[src/rtl/tour_pkg.sv]
// Shared types and constants for the Knight tour command sequencer.
// The command word layout is opcode / heading / argument nibble.
package tour_pkg;

    localparam logic [3:0] OP_CAL  = 4'h2;
    localparam logic [3:0] OP_MOVE = 4'h4;

    localparam logic [7:0] ACK = 8'hA5;

    localparam logic [7:0] NORTH = 8'h00;
    localparam logic [7:0] WEST  = 8'h3F;
    localparam logic [7:0] SOUTH = 8'h7F;
    localparam logic [7:0] EAST  = 8'hBF;

    typedef struct packed {
        logic [3:0] opcode;
        logic [7:0] heading;
        logic [3:0] arg;
    } knight_cmd_t;

    typedef enum logic [1:0] {
        ERR_NONE    = 2'd0,
        ERR_NAK     = 2'd1,
        ERR_RESP_TO = 2'd2,
        ERR_SND_TO  = 2'd3
    } err_code_e;

    typedef enum logic [2:0] {
        ST_IDLE,
        ST_LOAD,
        ST_SEND,
        ST_WAIT_SNT,
        ST_WAIT_RESP,
        ST_DONE,
        ST_ERR
    } state_e;

    typedef enum logic [1:0] {
        TMR_SND,
        TMR_CAL,
        TMR_MOVE
    } tmr_sel_e;

    function automatic int unsigned max3(input int unsigned a, input int unsigned b,
                                         input int unsigned c);
        int unsigned m;
        m = (a > b) ? a : b;
        return (m > c) ? m : c;
    endfunction

endpackage

[src/rtl/seq_timeout_timer.sv]
// Shared saturating timeout counter for the send and response waits.
// The expired flag fires on the cycle the count reaches limit-1.
module seq_timeout_timer
    import tour_pkg::*;
#(
    parameter int unsigned SND_TIMEOUT  = 100000,
    parameter int unsigned CAL_TIMEOUT  = 1000000,
    parameter int unsigned MOVE_TIMEOUT = 4000000
) (
    input  logic     clk,
    input  logic     rst_n,
    input  logic     clear_i,
    input  logic     en_i,
    input  tmr_sel_e sel_i,
    output logic     expired_c_o
);

    localparam int unsigned MAX_T = max3(SND_TIMEOUT, CAL_TIMEOUT, MOVE_TIMEOUT);
    localparam int unsigned TW    = $clog2(MAX_T) + 1;

    logic [TW-1:0] cnt_q;
    logic [TW-1:0] cnt_d;
    logic [TW-1:0] limit_c;

    always_comb begin
        limit_c = TW'(MOVE_TIMEOUT - 1);
        case (sel_i)
            TMR_SND:  limit_c = TW'(SND_TIMEOUT - 1);
            TMR_CAL:  limit_c = TW'(CAL_TIMEOUT - 1);
            TMR_MOVE: limit_c = TW'(MOVE_TIMEOUT - 1);
            default:  limit_c = TW'(MOVE_TIMEOUT - 1);
        endcase
    end

    // Saturate at all-ones rather than wrapping back to zero.
    always_comb begin
        cnt_d = cnt_q;
        if (clear_i) begin
            cnt_d = '0;
        end else if (en_i && (cnt_q != '1)) begin
            cnt_d = cnt_q + TW'(1);
        end
    end

    always_ff @(posedge clk or negedge rst_n) begin
        if (!rst_n) begin
            cnt_q <= '0;
        end else begin
            cnt_q <= cnt_d;
        end
    end

    assign expired_c_o = en_i && (cnt_q >= limit_c);

endmodule

[src/rtl/tour_cmd_sequencer.sv]
// Plays a stored list of Knight commands to RemoteComm, one at a time,
// waiting for ACK after each and stopping with a coded error on NAK/timeout.
module tour_cmd_sequencer
    import tour_pkg::*;
#(
    parameter int unsigned DEPTH        = 16,
    parameter int unsigned CAL_TIMEOUT  = 1000000,
    parameter int unsigned MOVE_TIMEOUT = 4000000,
    parameter int unsigned SND_TIMEOUT  = 100000
) (
    input  logic                       clk,
    input  logic                       rst_n,
    input  logic                       wr_en_i,
    input  logic [$clog2(DEPTH)-1:0]   wr_addr_i,
    input  logic [15:0]                wr_data_i,
    input  logic [$clog2(DEPTH):0]     num_cmds_i,
    input  logic                       start_i,
    input  logic                       abort_i,
    output logic [15:0]                cmd_o,
    output logic                       snd_cmd_o,
    input  logic                       cmd_snt_i,
    input  logic                       resp_rdy_i,
    input  logic [7:0]                 resp_i,
    output logic                       busy_o,
    output logic                       done_o,
    output logic                       err_o,
    output logic [1:0]                 err_code_o,
    output logic [$clog2(DEPTH)-1:0]   cur_idx_o
);

    localparam int unsigned IW = $clog2(DEPTH);
    localparam int unsigned CW = IW + 1;

    state_e      state_q, state_d;
    knight_cmd_t cmd_q, cmd_d;
    logic        snd_cmd_q, snd_cmd_d;
    logic        busy_q, busy_d;
    logic        done_q, done_d;
    logic        err_q, err_d;
    err_code_e   err_code_q, err_code_d;
    logic [IW-1:0] cur_idx_q, cur_idx_d;
    logic [CW-1:0] count_q, count_d;

    knight_cmd_t mem_q [DEPTH];

    logic     busy_st_c;
    logic     last_c;
    logic     tmr_en_c;
    logic     tmr_clear_c;
    tmr_sel_e tmr_sel_c;
    logic     tmr_expired_c;

    assign busy_st_c = state_q inside {ST_LOAD, ST_SEND, ST_WAIT_SNT, ST_WAIT_RESP};
    assign last_c    = ({1'b0, cur_idx_q} == (count_q - CW'(1)));

    // Command buffer is writable only while playback is not running.
    always_ff @(posedge clk) begin
        if (wr_en_i && !busy_st_c) begin
            mem_q[wr_addr_i] <= knight_cmd_t'(wr_data_i);
        end
    end

    assign tmr_en_c    = (state_q == ST_WAIT_SNT) || (state_q == ST_WAIT_RESP);
    assign tmr_clear_c = !tmr_en_c || ((state_q == ST_WAIT_SNT) && cmd_snt_i);
    assign tmr_sel_c   = (state_q == ST_WAIT_SNT) ? TMR_SND :
                         (cmd_q.opcode == OP_CAL) ? TMR_CAL : TMR_MOVE;

    seq_timeout_timer #(
        .SND_TIMEOUT  (SND_TIMEOUT),
        .CAL_TIMEOUT  (CAL_TIMEOUT),
        .MOVE_TIMEOUT (MOVE_TIMEOUT)
    ) u_timer (
        .clk         (clk),
        .rst_n       (rst_n),
        .clear_i     (tmr_clear_c),
        .en_i        (tmr_en_c),
        .sel_i       (tmr_sel_c),
        .expired_c_o (tmr_expired_c)
    );

    // Next state; a response arriving on the timeout cycle takes precedence.
    always_comb begin
        state_d = state_q;
        unique case (state_q)
            ST_IDLE, ST_DONE, ST_ERR: begin
                if (start_i) begin
                    state_d = (num_cmds_i == '0) ? ST_DONE : ST_LOAD;
                end
            end
            ST_LOAD: state_d = ST_SEND;
            ST_SEND: state_d = ST_WAIT_SNT;
            ST_WAIT_SNT: begin
                if (cmd_snt_i) begin
                    state_d = ST_WAIT_RESP;
                end else if (tmr_expired_c) begin
                    state_d = ST_ERR;
                end
            end
            ST_WAIT_RESP: begin
                if (resp_rdy_i) begin
                    if (resp_i == ACK) begin
                        state_d = last_c ? ST_DONE : ST_LOAD;
                    end else begin
                        state_d = ST_ERR;
                    end
                end else if (tmr_expired_c) begin
                    state_d = ST_ERR;
                end
            end
            default: state_d = ST_IDLE;
        endcase
        if (abort_i && busy_st_c) begin
            state_d = ST_IDLE;
        end
    end

    // Registered outputs derived from the chosen transition.
    always_comb begin
        cmd_d      = cmd_q;
        snd_cmd_d  = (state_d == ST_SEND);
        busy_d     = state_d inside {ST_LOAD, ST_SEND, ST_WAIT_SNT, ST_WAIT_RESP};
        done_d     = done_q;
        err_d      = err_q;
        err_code_d = err_code_q;
        cur_idx_d  = cur_idx_q;
        count_d    = count_q;
        unique case (state_q)
            ST_IDLE, ST_DONE, ST_ERR: begin
                if (start_i) begin
                    count_d    = num_cmds_i;
                    cur_idx_d  = '0;
                    done_d     = (num_cmds_i == '0);
                    err_d      = 1'b0;
                    err_code_d = ERR_NONE;
                end
            end
            ST_LOAD: begin
                if (state_d == ST_SEND) begin
                    cmd_d = mem_q[cur_idx_q];
                end
            end
            ST_WAIT_SNT: begin
                if (state_d == ST_ERR) begin
                    err_d      = 1'b1;
                    err_code_d = ERR_SND_TO;
                end
            end
            ST_WAIT_RESP: begin
                if (state_d == ST_DONE) begin
                    done_d = 1'b1;
                end else if (state_d == ST_LOAD) begin
                    cur_idx_d = cur_idx_q + IW'(1);
                end else if (state_d == ST_ERR) begin
                    err_d      = 1'b1;
                    err_code_d = resp_rdy_i ? ERR_NAK : ERR_RESP_TO;
                end
            end
            default: ;
        endcase
    end

    always_ff @(posedge clk or negedge rst_n) begin
        if (!rst_n) begin
            state_q    <= ST_IDLE;
            cmd_q      <= '0;
            snd_cmd_q  <= 1'b0;
            busy_q     <= 1'b0;
            done_q     <= 1'b0;
            err_q      <= 1'b0;
            err_code_q <= ERR_NONE;
            cur_idx_q  <= '0;
            count_q    <= '0;
        end else begin
            state_q    <= state_d;
            cmd_q      <= cmd_d;
            snd_cmd_q  <= snd_cmd_d;
            busy_q     <= busy_d;
            done_q     <= done_d;
            err_q      <= err_d;
            err_code_q <= err_code_d;
            cur_idx_q  <= cur_idx_d;
            count_q    <= count_d;
        end
    end

    assign cmd_o      = cmd_q;
    assign snd_cmd_o  = snd_cmd_q;
    assign busy_o     = busy_q;
    assign done_o     = done_q;
    assign err_o      = err_q;
    assign err_code_o = err_code_q;
    assign cur_idx_o  = cur_idx_q;

endmodule
[config.mk]
export PLATFORM = asap7
export DESIGN_NAME = tour_cmd_sequencer
export DESIGN_NICKNAME = d
export VERILOG_FILES = /design/src/rtl/tour_pkg.sv /design/src/rtl/seq_timeout_timer.sv /design/src/rtl/tour_cmd_sequencer.sv
export SDC_FILE = /design/constraint.sdc
export NUM_CORES = 1
export LEC_CHECK = 0
export ABC_AREA = 1
export BUFFER_PORTS_ARGS = -buffer_cell BUFx2_ASAP7_75t_R
export CAP_MARGIN = 20
export CORE_UTILIZATION = 45
export CORNER = BC
export CTS_CLUSTER_DIAMETER = 30
export CTS_CLUSTER_SIZE = 40
export DETAILED_ROUTE_END_ITERATION = 12
export GPL_TIMING_DRIVEN = 0
export PLACE_DENSITY = 0.61
export SYNTH_ARGS = -nofsm -noshare
export SYNTH_HDL_FRONTEND = slang
export SYNTH_SLANG_ARGS = --single-unit
[constraint.sdc]
# times in ps, capacitances in fF
create_clock -name clk -period 355 [get_ports clk]
set_input_delay 35.5 -clock clk [delete_from_list [all_inputs] [get_ports clk]]
set_output_delay 35.5 -clock clk [all_outputs]
set_load 5 [all_outputs]
* Word-level counts from Yosys, hierarchy flattened
Memories as Yosys holds them, arrays and structs flattened. A register that Yosys moved wholly into a read port is not among the register bits.
Index checks and enable logic that the tools add are counted.
** Storage, ports and cells
- Register bits after elaboration :: 41
- RAM bits :: 256
- Input bits :: 40
- Output and inout port bits :: 26
- Word-level logic and storage cells :: 98
- Memories :: 1
** Memories
- mem_q :: depth 16, width 16, rd ports 1, clocked after memory_dff 1, write ports 1, line tour_cmd_sequencer.sv:44 : knight_cmd_t mem_q [DEPTH];
** Operators by class
- Add/subtract/negate cells :: 3
- Order comparisons :: 1
- Equal/unequal tests :: 24
- Mux-type cells :: 35
- Reductions and logical operators :: 25
** Operator list (number)
- two-way mux 23 bit :: 2
- case mux 22 bit (2 select lines) :: 1
- two-way mux 3 bit :: 8
- adder 23 x 1 -> 23 bit (second input constant) :: 1
- greater-or-equal comparator 23 x 22 -> 1 bit :: 1
- != test 23 bit (second input constant) :: 1
- == test 3 bit (second input constant) :: 6
- two-way mux 2 bit :: 8
- case mux 3 bit (5 select lines) :: 1
- == test 3 x 2 -> 1 bit (second input constant) :: 4
- two-way mux 4 bit :: 3
- == test 8 bit (second input constant) :: 1
- two-way mux 1 bit :: 8
- != test 2 x 1 -> 1 bit (second input constant) :: 4
- case mux 4 bit (2 select lines) :: 1
- AND reduction 4 bit :: 2
- nonzero test 4 bit :: 2
- == test 3 x 1 -> 1 bit (second input constant) :: 2
- != test 2 bit (second input constant) :: 3
- case mux 2 bit (3 select lines) :: 1
- AND reduction 6 bit :: 1
- == test 4 x 5 -> 1 bit :: 1
- logical AND 1 bit :: 5
- zero test 5 bit :: 1
- 15 further kinds :: 20

* Logic depth before layout (Yosys ltp)
Gate-level depths: netlist (run 1).
- Depth in word-level cells :: 16
- Depth in mapped cells :: 18
- Mapped depth without buffers :: 18

* Modules after synthesis
From an unflattened synthesis (run 1), not the netlist that was laid out.
** Unflattened totals
- Cells, all modules :: 1792
- Area, all modules :: 231.560 um^2
** By module, submodules not included
- tour_cmd_sequencer :: times used 1, cells an instance 1540, area each 200.081 um^2, seq. area each 87.538 um^2
- seq_timeout_timer :: times used 1, cells an instance 252, area each 31.478 um^2, seq. area each 8.719 um^2

* Worst setup path after synthesis (run 1)
Ideal clock, no wire load.
- Path kind :: flip-flop to flip-flop
- Start :: register cmd_q (netlist bit cmd_o[13])
- End :: register cmd_q (netlist bit cmd_o[9])
- Setup time :: 15.1 ps
- Arrival time :: 310.4 ps
- Data required time :: 339.9 ps
- Path slack :: 29.5 ps
- Stages on the path, launching flop included :: 18
- Path buffers :: 2
- Period minus slack after synthesis :: 325.5 ps
- Path through :: DFFASRHQNx1 INVx3 NAND2x1 NOR2x1 NOR2x2 OAI21x1 NOR2x1 INVx2 NOR2x2 NAND3x1 NAND2x1 OAI21x1 AND2x2 AND3x1 BUFx6f BUFx6f NOR2x1 AOI21x1
** Between the ends
- Word-level cells in the longest chain between the ends :: 13
- Elaborated cells on any way between the ends :: 15
- Classes of those cells :: 1 x order compare; 3 x eq/ne; 8 x mux; 3 x reduce/logical
** RTL lines
- start, declared :: line tour_cmd_sequencer.sv:35 : knight_cmd_t cmd_q, cmd_d;
- start signal, assigned :: line tour_cmd_sequencer.sv:175 : cmd_q <= cmd_d;
- == test 4 x 2 -> 1 bit * :: line tour_cmd_sequencer.sv:66 : (cmd_q.opcode == OP_CAL) ? TMR_CAL : TMR_MOVE;
- two-way mux 2 bit * :: line tour_cmd_sequencer.sv:66
- two-way mux 2 bit * :: line tour_cmd_sequencer.sv:65 : assign tmr_sel_c = (state_q == ST_WAIT_SNT) ? TMR_SND :
- == test 2 x 1 -> 1 bit or zero test 2 bit (tied branches) :: line seq_timeout_timer.sv:27 : case (sel_i)
- case mux 22 bit (2 select lines) * :: line seq_timeout_timer.sv:27
- greater-or-equal comparator 23 x 22 -> 1 bit * :: line seq_timeout_timer.sv:53 : assign expired_c_o = en_i && (cnt_q >= limit_c);
- logical AND 1 bit * :: line seq_timeout_timer.sv:53
- two-way mux 3 bit * :: line tour_cmd_sequencer.sv:95, tour_cmd_sequencer.sv:106
- two-way mux 3 bit, on equally long branches :: line tour_cmd_sequencer.sv:100, tour_cmd_sequencer.sv:93
- case mux 3 bit (5 select lines) * :: line tour_cmd_sequencer.sv:84 : unique case (state_q)
- two-way mux 3 bit * :: line tour_cmd_sequencer.sv:112 : if (abort_i && busy_st_c) begin
- == test 3 x 2 -> 1 bit * :: line tour_cmd_sequencer.sv:138 : if (state_d == ST_SEND) begin
- AND reduction 2 bit (no source line) *
Every way passes the cells marked *; elsewhere a longest branch is shown, timed or not.
A chain may end at the register's enable or synchronous reset.

* Worst setup path in the final report (run 1)
- Start :: register cmd_q (netlist bit cmd_o[15])
- End :: register cmd_q (netlist bit cmd_o[9])
The elaborated chain is that of the path after synthesis.

==> results of run 1 <==
-- area by class of cell --
cell class / instances / area, µm² / share of cell area
plain buffers: 125 / 9.86 / 0.0405
clock buffers: 14 / 3.31 / 0.0136
clock inverters: 1 / 0.117 / 0.000479
inverters: 153 / 6.78 / 0.0279
multi-input cells: 1150 / 113 / 0.463
flip-flops and latches: 313 / 96.3 / 0.395
well taps: 164 / 4.78 / 0.0196
tie cells: 57 / 2.49 / 0.0102
repair buffers: 98 / 7.22 / 0.0297
-- path summary, 6_finish.rpt --
check	slack, ps	cells past startpoint	end	startpoint
setup / recovery	11	16	cmd_o[9]$_DFFE_PN0P_	cmd_o[15]$_DFFE_PN0P_
setup reg to reg	11	16	cmd_o[9]$_DFFE_PN0P_	cmd_o[15]$_DFFE_PN0P_
hold reg to reg	40	1	cmd_o[0]$_DFFE_PN0P_	cmd_o[0]$_DFFE_PN0P_
hold / removal	-3	1	busy_o$_DFF_PN0_	rst_n
max in group asynchronous	301	1	u_timer.cnt_q[3]$_DFFE_PN0P_	rst_n
min in group clk	3	5	err_code_o[1]$_DFFE_PN0P_	resp_rdy_i
-- state kept, by name, summed over array words and instances (netlist names) --
| register | count |
|---|---|
| snd_cmd_o | 1 |
| err_o | 1 |
| busy_o | 1 |
| count_q | 5 |
| mem_q | 256 |
| cmd_o | 16 |
| done_o | 1 |
| err_code_o | 2 |
| state_q | 3 |
| cur_idx_o | 4 |
| u_timer.cnt_q | 23 |
-- metal layers --
layer | routed length, µm | global-route usage | vias to the layer above | share of wire
M6 | 0 | 0 | 0 | 0
M1 | - | - | 6000 | -
M7 | 0 | 0 | - | 0
M4 | 580 | 0.0217 | 58 | 0.098
M5 | 75 | 0.0122 | 0 | 0.013
M3 | 2820 | 0.241 | 921 | 0.48
M2 | 2430 | 0.299 | 9168 | 0.41
-- synthesized netlist by cell type (all sizes together) --
| cell | instances | share of area |
|---|---|---|
| AND2 | 19 | 0.0074 |
| AND3 | 28 | 0.011 |
| AND4 | 2 | 0.00091 |
| AO21 | 220 | 0.085 |
| AO221 | 12 | 0.0078 |
| AO32 | 16 | 0.0083 |
| AOI21 | 41 | 0.021 |
| AOI211 | 2 | 0.0016 |
| AOI221 | 2 | 0.0018 |
| BUF | 125 | 0.044 |
| DFFASRHQN | 57 | 0.096 |
| DFFHQN | 256 | 0.33 |
| INV | 153 | 0.030 |
| NAND2 | 313 | 0.12 |
| NAND3 | 6 | 0.0043 |
| NOR2 | 115 | 0.048 |
| NOR3 | 2 | 0.0020 |
| OA21 | 300 | 0.14 |
| OA211 | 20 | 0.010 |
| OAI21 | 26 | 0.013 |
| OAI22 | 2 | 0.0013 |
| OR3 | 2 | 0.00078 |
| OR4 | 2 | 0.00091 |
| OR5 | 2 | 0.0010 |
| TIEHI | 1 | 0.00019 |
| XOR2 | 18 | 0.013 |
-- power groups by stage --
| stage | combinational, W | sequential, W | clock, W |
|---|---|---|---|
| finish | 0.00273 | 0.00256 | 0.000685 |
| floorplan | 0.00233 | 0.00258 | 0 |
| global route | 0.00284 | 0.00259 | 0.000715 |
| detailed placement | 0.00269 | 0.00262 | 0 |
| global placement | 0.00268 | 0.00261 | 0 |
| CTS | 0.00271 | 0.00256 | 0.000687 |
-- metrics by stage --
| step | utilization | hold slack (ps) |
|---|---|---|
| 2_1_floorplan | - | 18.6 |
| 3_3_place_gp | 0.480 | 39.5 |
| 3_5_place_dp | 0.480 | 39.7 |
| 4_1_cts | 0.491 | 0.106 |
| 5_1_grt | 0.493 | 1.86 |
| 6_report | 0.493 | -2.67 |
-- repair_timing --
action | in CTS | in global routing
endpoints found under the setup margin | 0 | 24
gates resized for setup | 0 | 3
endpoints found under the hold margin | 53 | 6
setup buffers | 0 | 5
hold buffers | 26 | 4
-- cell families after synthesis --
group / count (synthesis) / synth area share
buffers and inverters: 278 / 0.0737
DFF: 313 / 0.427
xor gates and xnor gates: 18 / 0.0128
and+or+nand+nor: 491 / 0.199
AOI/OAI and AO/OA: 641 / 0.287
other: 1 / 0.000194
-- worst max-delay path, delay by kind of cell (launching register included) --
family | cells | cell delay [ps]
AOI/OAI and AO/OA | 3 | 43
buffers and inverters | 3 | 46
DFF | 1 | 57
and+or+nand+nor | 10 | 176
==> qor.yml, run 1 <==
cp-end-kind: "flop"
synth_warnings: 1
cpPeakStageDelay_ps: 57
p_int_w: 0.00392
switching_share: 0.345
post-route-min-period_ps: 344
clk_latency_ps: 65
switchingPower_w: 0.00206
whs_ps: -2.67
track_usage: 0.118
viasPerCell: 7.78
synth_cells: 1742
drt_iter0_drc: 276
nets: 1949
place_inst: 2025
tightest_slew_ps: 213
start_kind: "flop"
worst_slack_ps: 10.5
initial_utilization: 0.456
placed_cell_area_um2: 237
ant_nets: 0
worstPathArrival_ps: 393
instances_no_fill: 2075
fp-row-count: 82
path_max_fanout: 10
hold_class: "input port to async pin"
fin_crit_sh: 0.970
ys_ff_latch: 313
rsz0062_at_grt: "no"
die_y_um: 24.4
fill_cells: 2574
area.growth.synth_to_final_pct: 8.00
htreeDepth: 1
finalSetupTns_ps: 0
cap_viol_max_count: 0
leakagePower_nw: 151
seq_power_share: 0.428
layout_commonest_cell: "NAND2x1"
drive_gt1_frac: 0.325
cts_sinks: 313
path_cells: "AND2x2 -> NAND2x2 -> NAND2x1 -> OAI21x1 -> NOR2x1 -> INVx2 -> NOR2x2 -> NAND3x1 -> NAND2x1 -> OAI21x1 -> AND2x2 -> AND3x1 -> BUFx6f -> BUFx6f -> NOR2x1 -> AOI21x1"
violations: "negative hold slack"
antennaDiodeCount: 0
fin_area_um2: 243
crit_required_ps: 404
fin_skew_ps: 6.81
p_clk_frac: 0.115
clk_pin_slew_ps: 25
drc: 0
drt_wl_total_um: 5910
crit_type: "flop to flop"
io_pins: 66
cts-buffers-inserted: 11
cts_tree: "done"
grt_max_degree: 58
numPortBuffers: 63
hold_viol: 6
fmax_mhz: 2900
setup_viol: 0
die-area_um2: 594
drtPass1Iterations: 6
num_vias: 16100
maxSlewHeadroom: 0.335
gp_congestion: 0.631
syn_area_per_cell_um2: 0.129
die_w_um: 24.4
clk_path_buf_depth: 3
final_cell_mix: "307 x NAND2x1, 300 x OA21x2, 256 x DFFHQNx1"
ir_drop_mv: 6.37
power_density_nw_per_um2: 24600
slowest_stage: "DFFASRHQNx1"
status: "finished with violations"
pre_cts_ws_ps: 13.8
synthDistinctLibCells: 34
coreArea_um2: 494
hpwl_um: 4400
comb_power_share: 0.457
avgRoutedWirePerCell_um: 2.85
syn_area_um2: 225
first_global_vias: 13900
grt_pass1_wl_um: 8510
fin_total_pwr_w: 0.00598
clockRootBuffer: "BUFx8"
yosysSeqAreaShare: 0.427
overflow: 0
maxSlewViolCount: 0
Power figures use the tool's default switching activity.
==> run 2: changes to the inputs <==
--- a/config.mk
+++ b/config.mk
@@ -14,7 +14,7 @@
 export CTS_CLUSTER_SIZE = 40
 export DETAILED_ROUTE_END_ITERATION = 12
 export GPL_TIMING_DRIVEN = 0
-export PLACE_DENSITY = 0.61
+export PLACE_DENSITY = 0.64
 export SYNTH_ARGS = -nofsm -noshare
 export SYNTH_HDL_FRONTEND = slang
 export SYNTH_SLANG_ARGS = --single-unit
==> constraint.sdc (replaced) <==
# times in ps, capacitances in fF
create_clock -name clk -period 300 [get_ports clk]
set_input_delay 30 -clock clk [delete_from_list [all_inputs] [get_ports clk]]
set_output_delay 30 -clock clk [all_outputs]
set_load 5 [all_outputs]
==> run 2 against run 1 <==
  * The flow finishes with violations (negative setup slack)
  * First-iteration DRC count up 13%
  * Total power up 23%
  * Non-clock buffer count up 63
  * Setup slack worse by 33 ps
  * Flip-flop and latch count unchanged
  * Utilization up 1.7 points
==> qor.yml, run 2 (same netlist as run 1, synthesis figures left out) <==
power_density_nw_per_um2: 29100  # +18%
start_kind: "flop"
die-area_um2: 594  # unchanged
worstPathArrival_ps: 372  # -21 ps
maxSlewViolCount: 0  # unchanged
fp-row-count: 82  # unchanged
cts-buffers-inserted: 11  # unchanged
placed_cell_area_um2: 238  # +0.22%
die_y_um: 24.4  # unchanged
overflow: 0  # unchanged
final_cell_mix: "300 x OA21x2, 298 x NAND2x1, 256 x DFFHQNx1"
largest_reg_flops: 256  # unchanged
fin_crit_sh: 1.07  # +0.104
drive_gt1_frac: 0.358  # +0.0334
violations: "negative setup slack"
avgRoutedWirePerCell_um: 2.77  # -2.8%
num_vias: 16500  # +2.0%
cts_tree: "done"
post-route-min-period_ps: 322  # -22.2 ps
fin_area_um2: 252  # +3.5%
path_max_fanout: 7  # -3
cp-end-kind: "flop"
antennaDiodeCount: 0  # unchanged
grtUsagem4: 0.0301  # +0.00841
use_m2: 0.291  # -0.00834
clockRootBuffer: "BUFx8"
fin_total_pwr_w: 0.00733  # +23%
ir_drop_mv: 8.47  # +33%
gp_congestion: 0.619  # -1.8%
coreArea_um2: 494  # unchanged
layout_commonest_cell: "OA21x2"
worst_slack_ps: -22.3  # -32.8 ps
drtPass1Iterations: 4  # -2
fmax_mhz: 3100  # +6.9%
cap_viol_max_count: 0  # unchanged
numPortBuffers: 63  # unchanged
rsz0062_at_grt: "yes"
area.growth.synth_to_final_pct: 11.8
leakagePower_nw: 161  # +7.2%
nets: 2012  # +3.2%
drt_iter0_drc: 311  # +13%
ant_nets: 0  # unchanged
clk_pin_slew_ps: 24  # about the same
die_w_um: 24.4  # unchanged
maxSlewHeadroom: 0.329  # -0.00566
tightest_slew_ps: 215  # +1.81 ps
crit_required_ps: 350  # -54 ps
fin_skew_ps: 7.27  # +0.455 ps
drc: 0  # unchanged
clk_latency_ps: 66  # about the same
top_usage_layer: "M2"
top_register: "mem_q"
drt_wl_total_um: 5910  # +0.10%
track_usage: 0.118  # +0.000206
cts_sinks: 313  # unchanged
crit_type: "flop to flop"
status: "finished with violations"
io_pins: 66  # unchanged
setup_viol: 25  # +25
hold_class: "input port to flop"
htreeDepth: 1  # unchanged
grt_max_degree: 58  # unchanged
hpwl_um: 4340  # -1.4%
initial_utilization: 0.456  # unchanged
clk_path_buf_depth: 3  # unchanged
first_global_vias: 14300  # +3.0%
grt_pass1_wl_um: 8580  # +0.81%
use_m3: 0.242  # +0.000909
pre_cts_ws_ps: -40.6  # -54.4 ps
hold_viol: 0  # -6
viasPerCell: 7.71  # -0.95%
## run 2: cell types whose count changed in the layout (fill, tap and decap cells not counted), sizes merged
cell	delta
BUF	+62
## run 2: path summary, 6_finish.rpt
| path | to | cells past startpoint | slack [ps] | start |
|---|---|---|---|---|
| setup / recovery | cmd_o[11]$_DFFE_PN0P_ | 19 | -22 | state_q[0]$_DFF_PN0_ |
| hold / removal | mem_q[1][15]$_DFFE_PP_ | 3 | 0.1 | wr_data_i[15] |
| setup reg to reg | cmd_o[11]$_DFFE_PN0P_ | 19 | -22 | state_q[0]$_DFF_PN0_ |
| hold reg to reg | cmd_o[0]$_DFFE_PN0P_ | 1 | 40 | cmd_o[0]$_DFFE_PN0P_ |
| max in group asynchronous | u_timer.cnt_q[11]$_DFFE_PN0P_ | 2 | 238 | rst_n |
| min in group asynchronous | count_q[4]$_DFFE_PN0P_ | 2 | 3 | rst_n |
## run 2: where the power goes
part | internal, W | total, W | switching [W]
clock network | 0.000305 | 0.000806 | 0.000501
logic | 0.00187 | 0.00349 | 0.00162
registers | 0.00264 | 0.00303 | 0.000387
total | 0.00482 | 0.00733 | 0.00251
## run 2: cell type report
cell class | instances | area [µm²]
Fill cell | 2584 | 242
Multi-Input combinational cell | 1150 | 114
Sequential cell | 313 | 96.3
Timing Repair Buffer | 162 | 13.3
Buffer | 124 | 10.7
Inverter | 153 | 6.82
Tap cell | 164 | 4.78
Clock buffer | 13 | 3.24
Tie cell | 57 | 2.49
Clock inverter | 1 | 0.117
## run 2: what timing repair did
item | in CTS | in global routing
endpoints found under the setup margin | 292 | 95
pin swaps | 24 | 23
gates cloned | 1 | 0
endpoints found under the hold margin | 62 | 11
setup buffers | 46 | 12
hold buffers | 38 | 2
resized for setup | 37 | 37
## run 2: per-stage QoR
step,std cells,utilization,TNS (ps),hold WS [ps]
after floorplan,1798,-,-228,13.1
after global placement,2025,0.481,-5749,38.4
after detailed placement,2025,0.481,-5613,39.6
after CTS,2123,0.505,-355,0.00477
after global routing,2137,0.510,-677,0.0817
final,2137,0.510,-406,0.139
## run 2: critical path, stage by stage (launching register included)
cell,delay [ps]
DFFASRHQNx1,45
BUFx6f,18
NOR2x2,10
NAND2x2,9
BUFx6f,16
NAND2x2,11
NAND2x2,10
AOI21x1,19
BUFx3,17
AOI21x1,8
OAI21x1,10
NOR2x1,14
NAND2x1,12
OAI21x1,10
AND2x2,18
AND3x1,14
BUFx6f,17
BUFx12f,18
BUFx6f,14
AOI21x1,8
## run 2: routing by layer
metal | vias to the layer above | routed length (µm)
M2 | 9250 | 2290
M3 | 1040 | 2840
M5 | 2 | 83
M1 | 6125 | -
M6 | 0 | 0
M4 | 55 | 696
M7 | - | 0
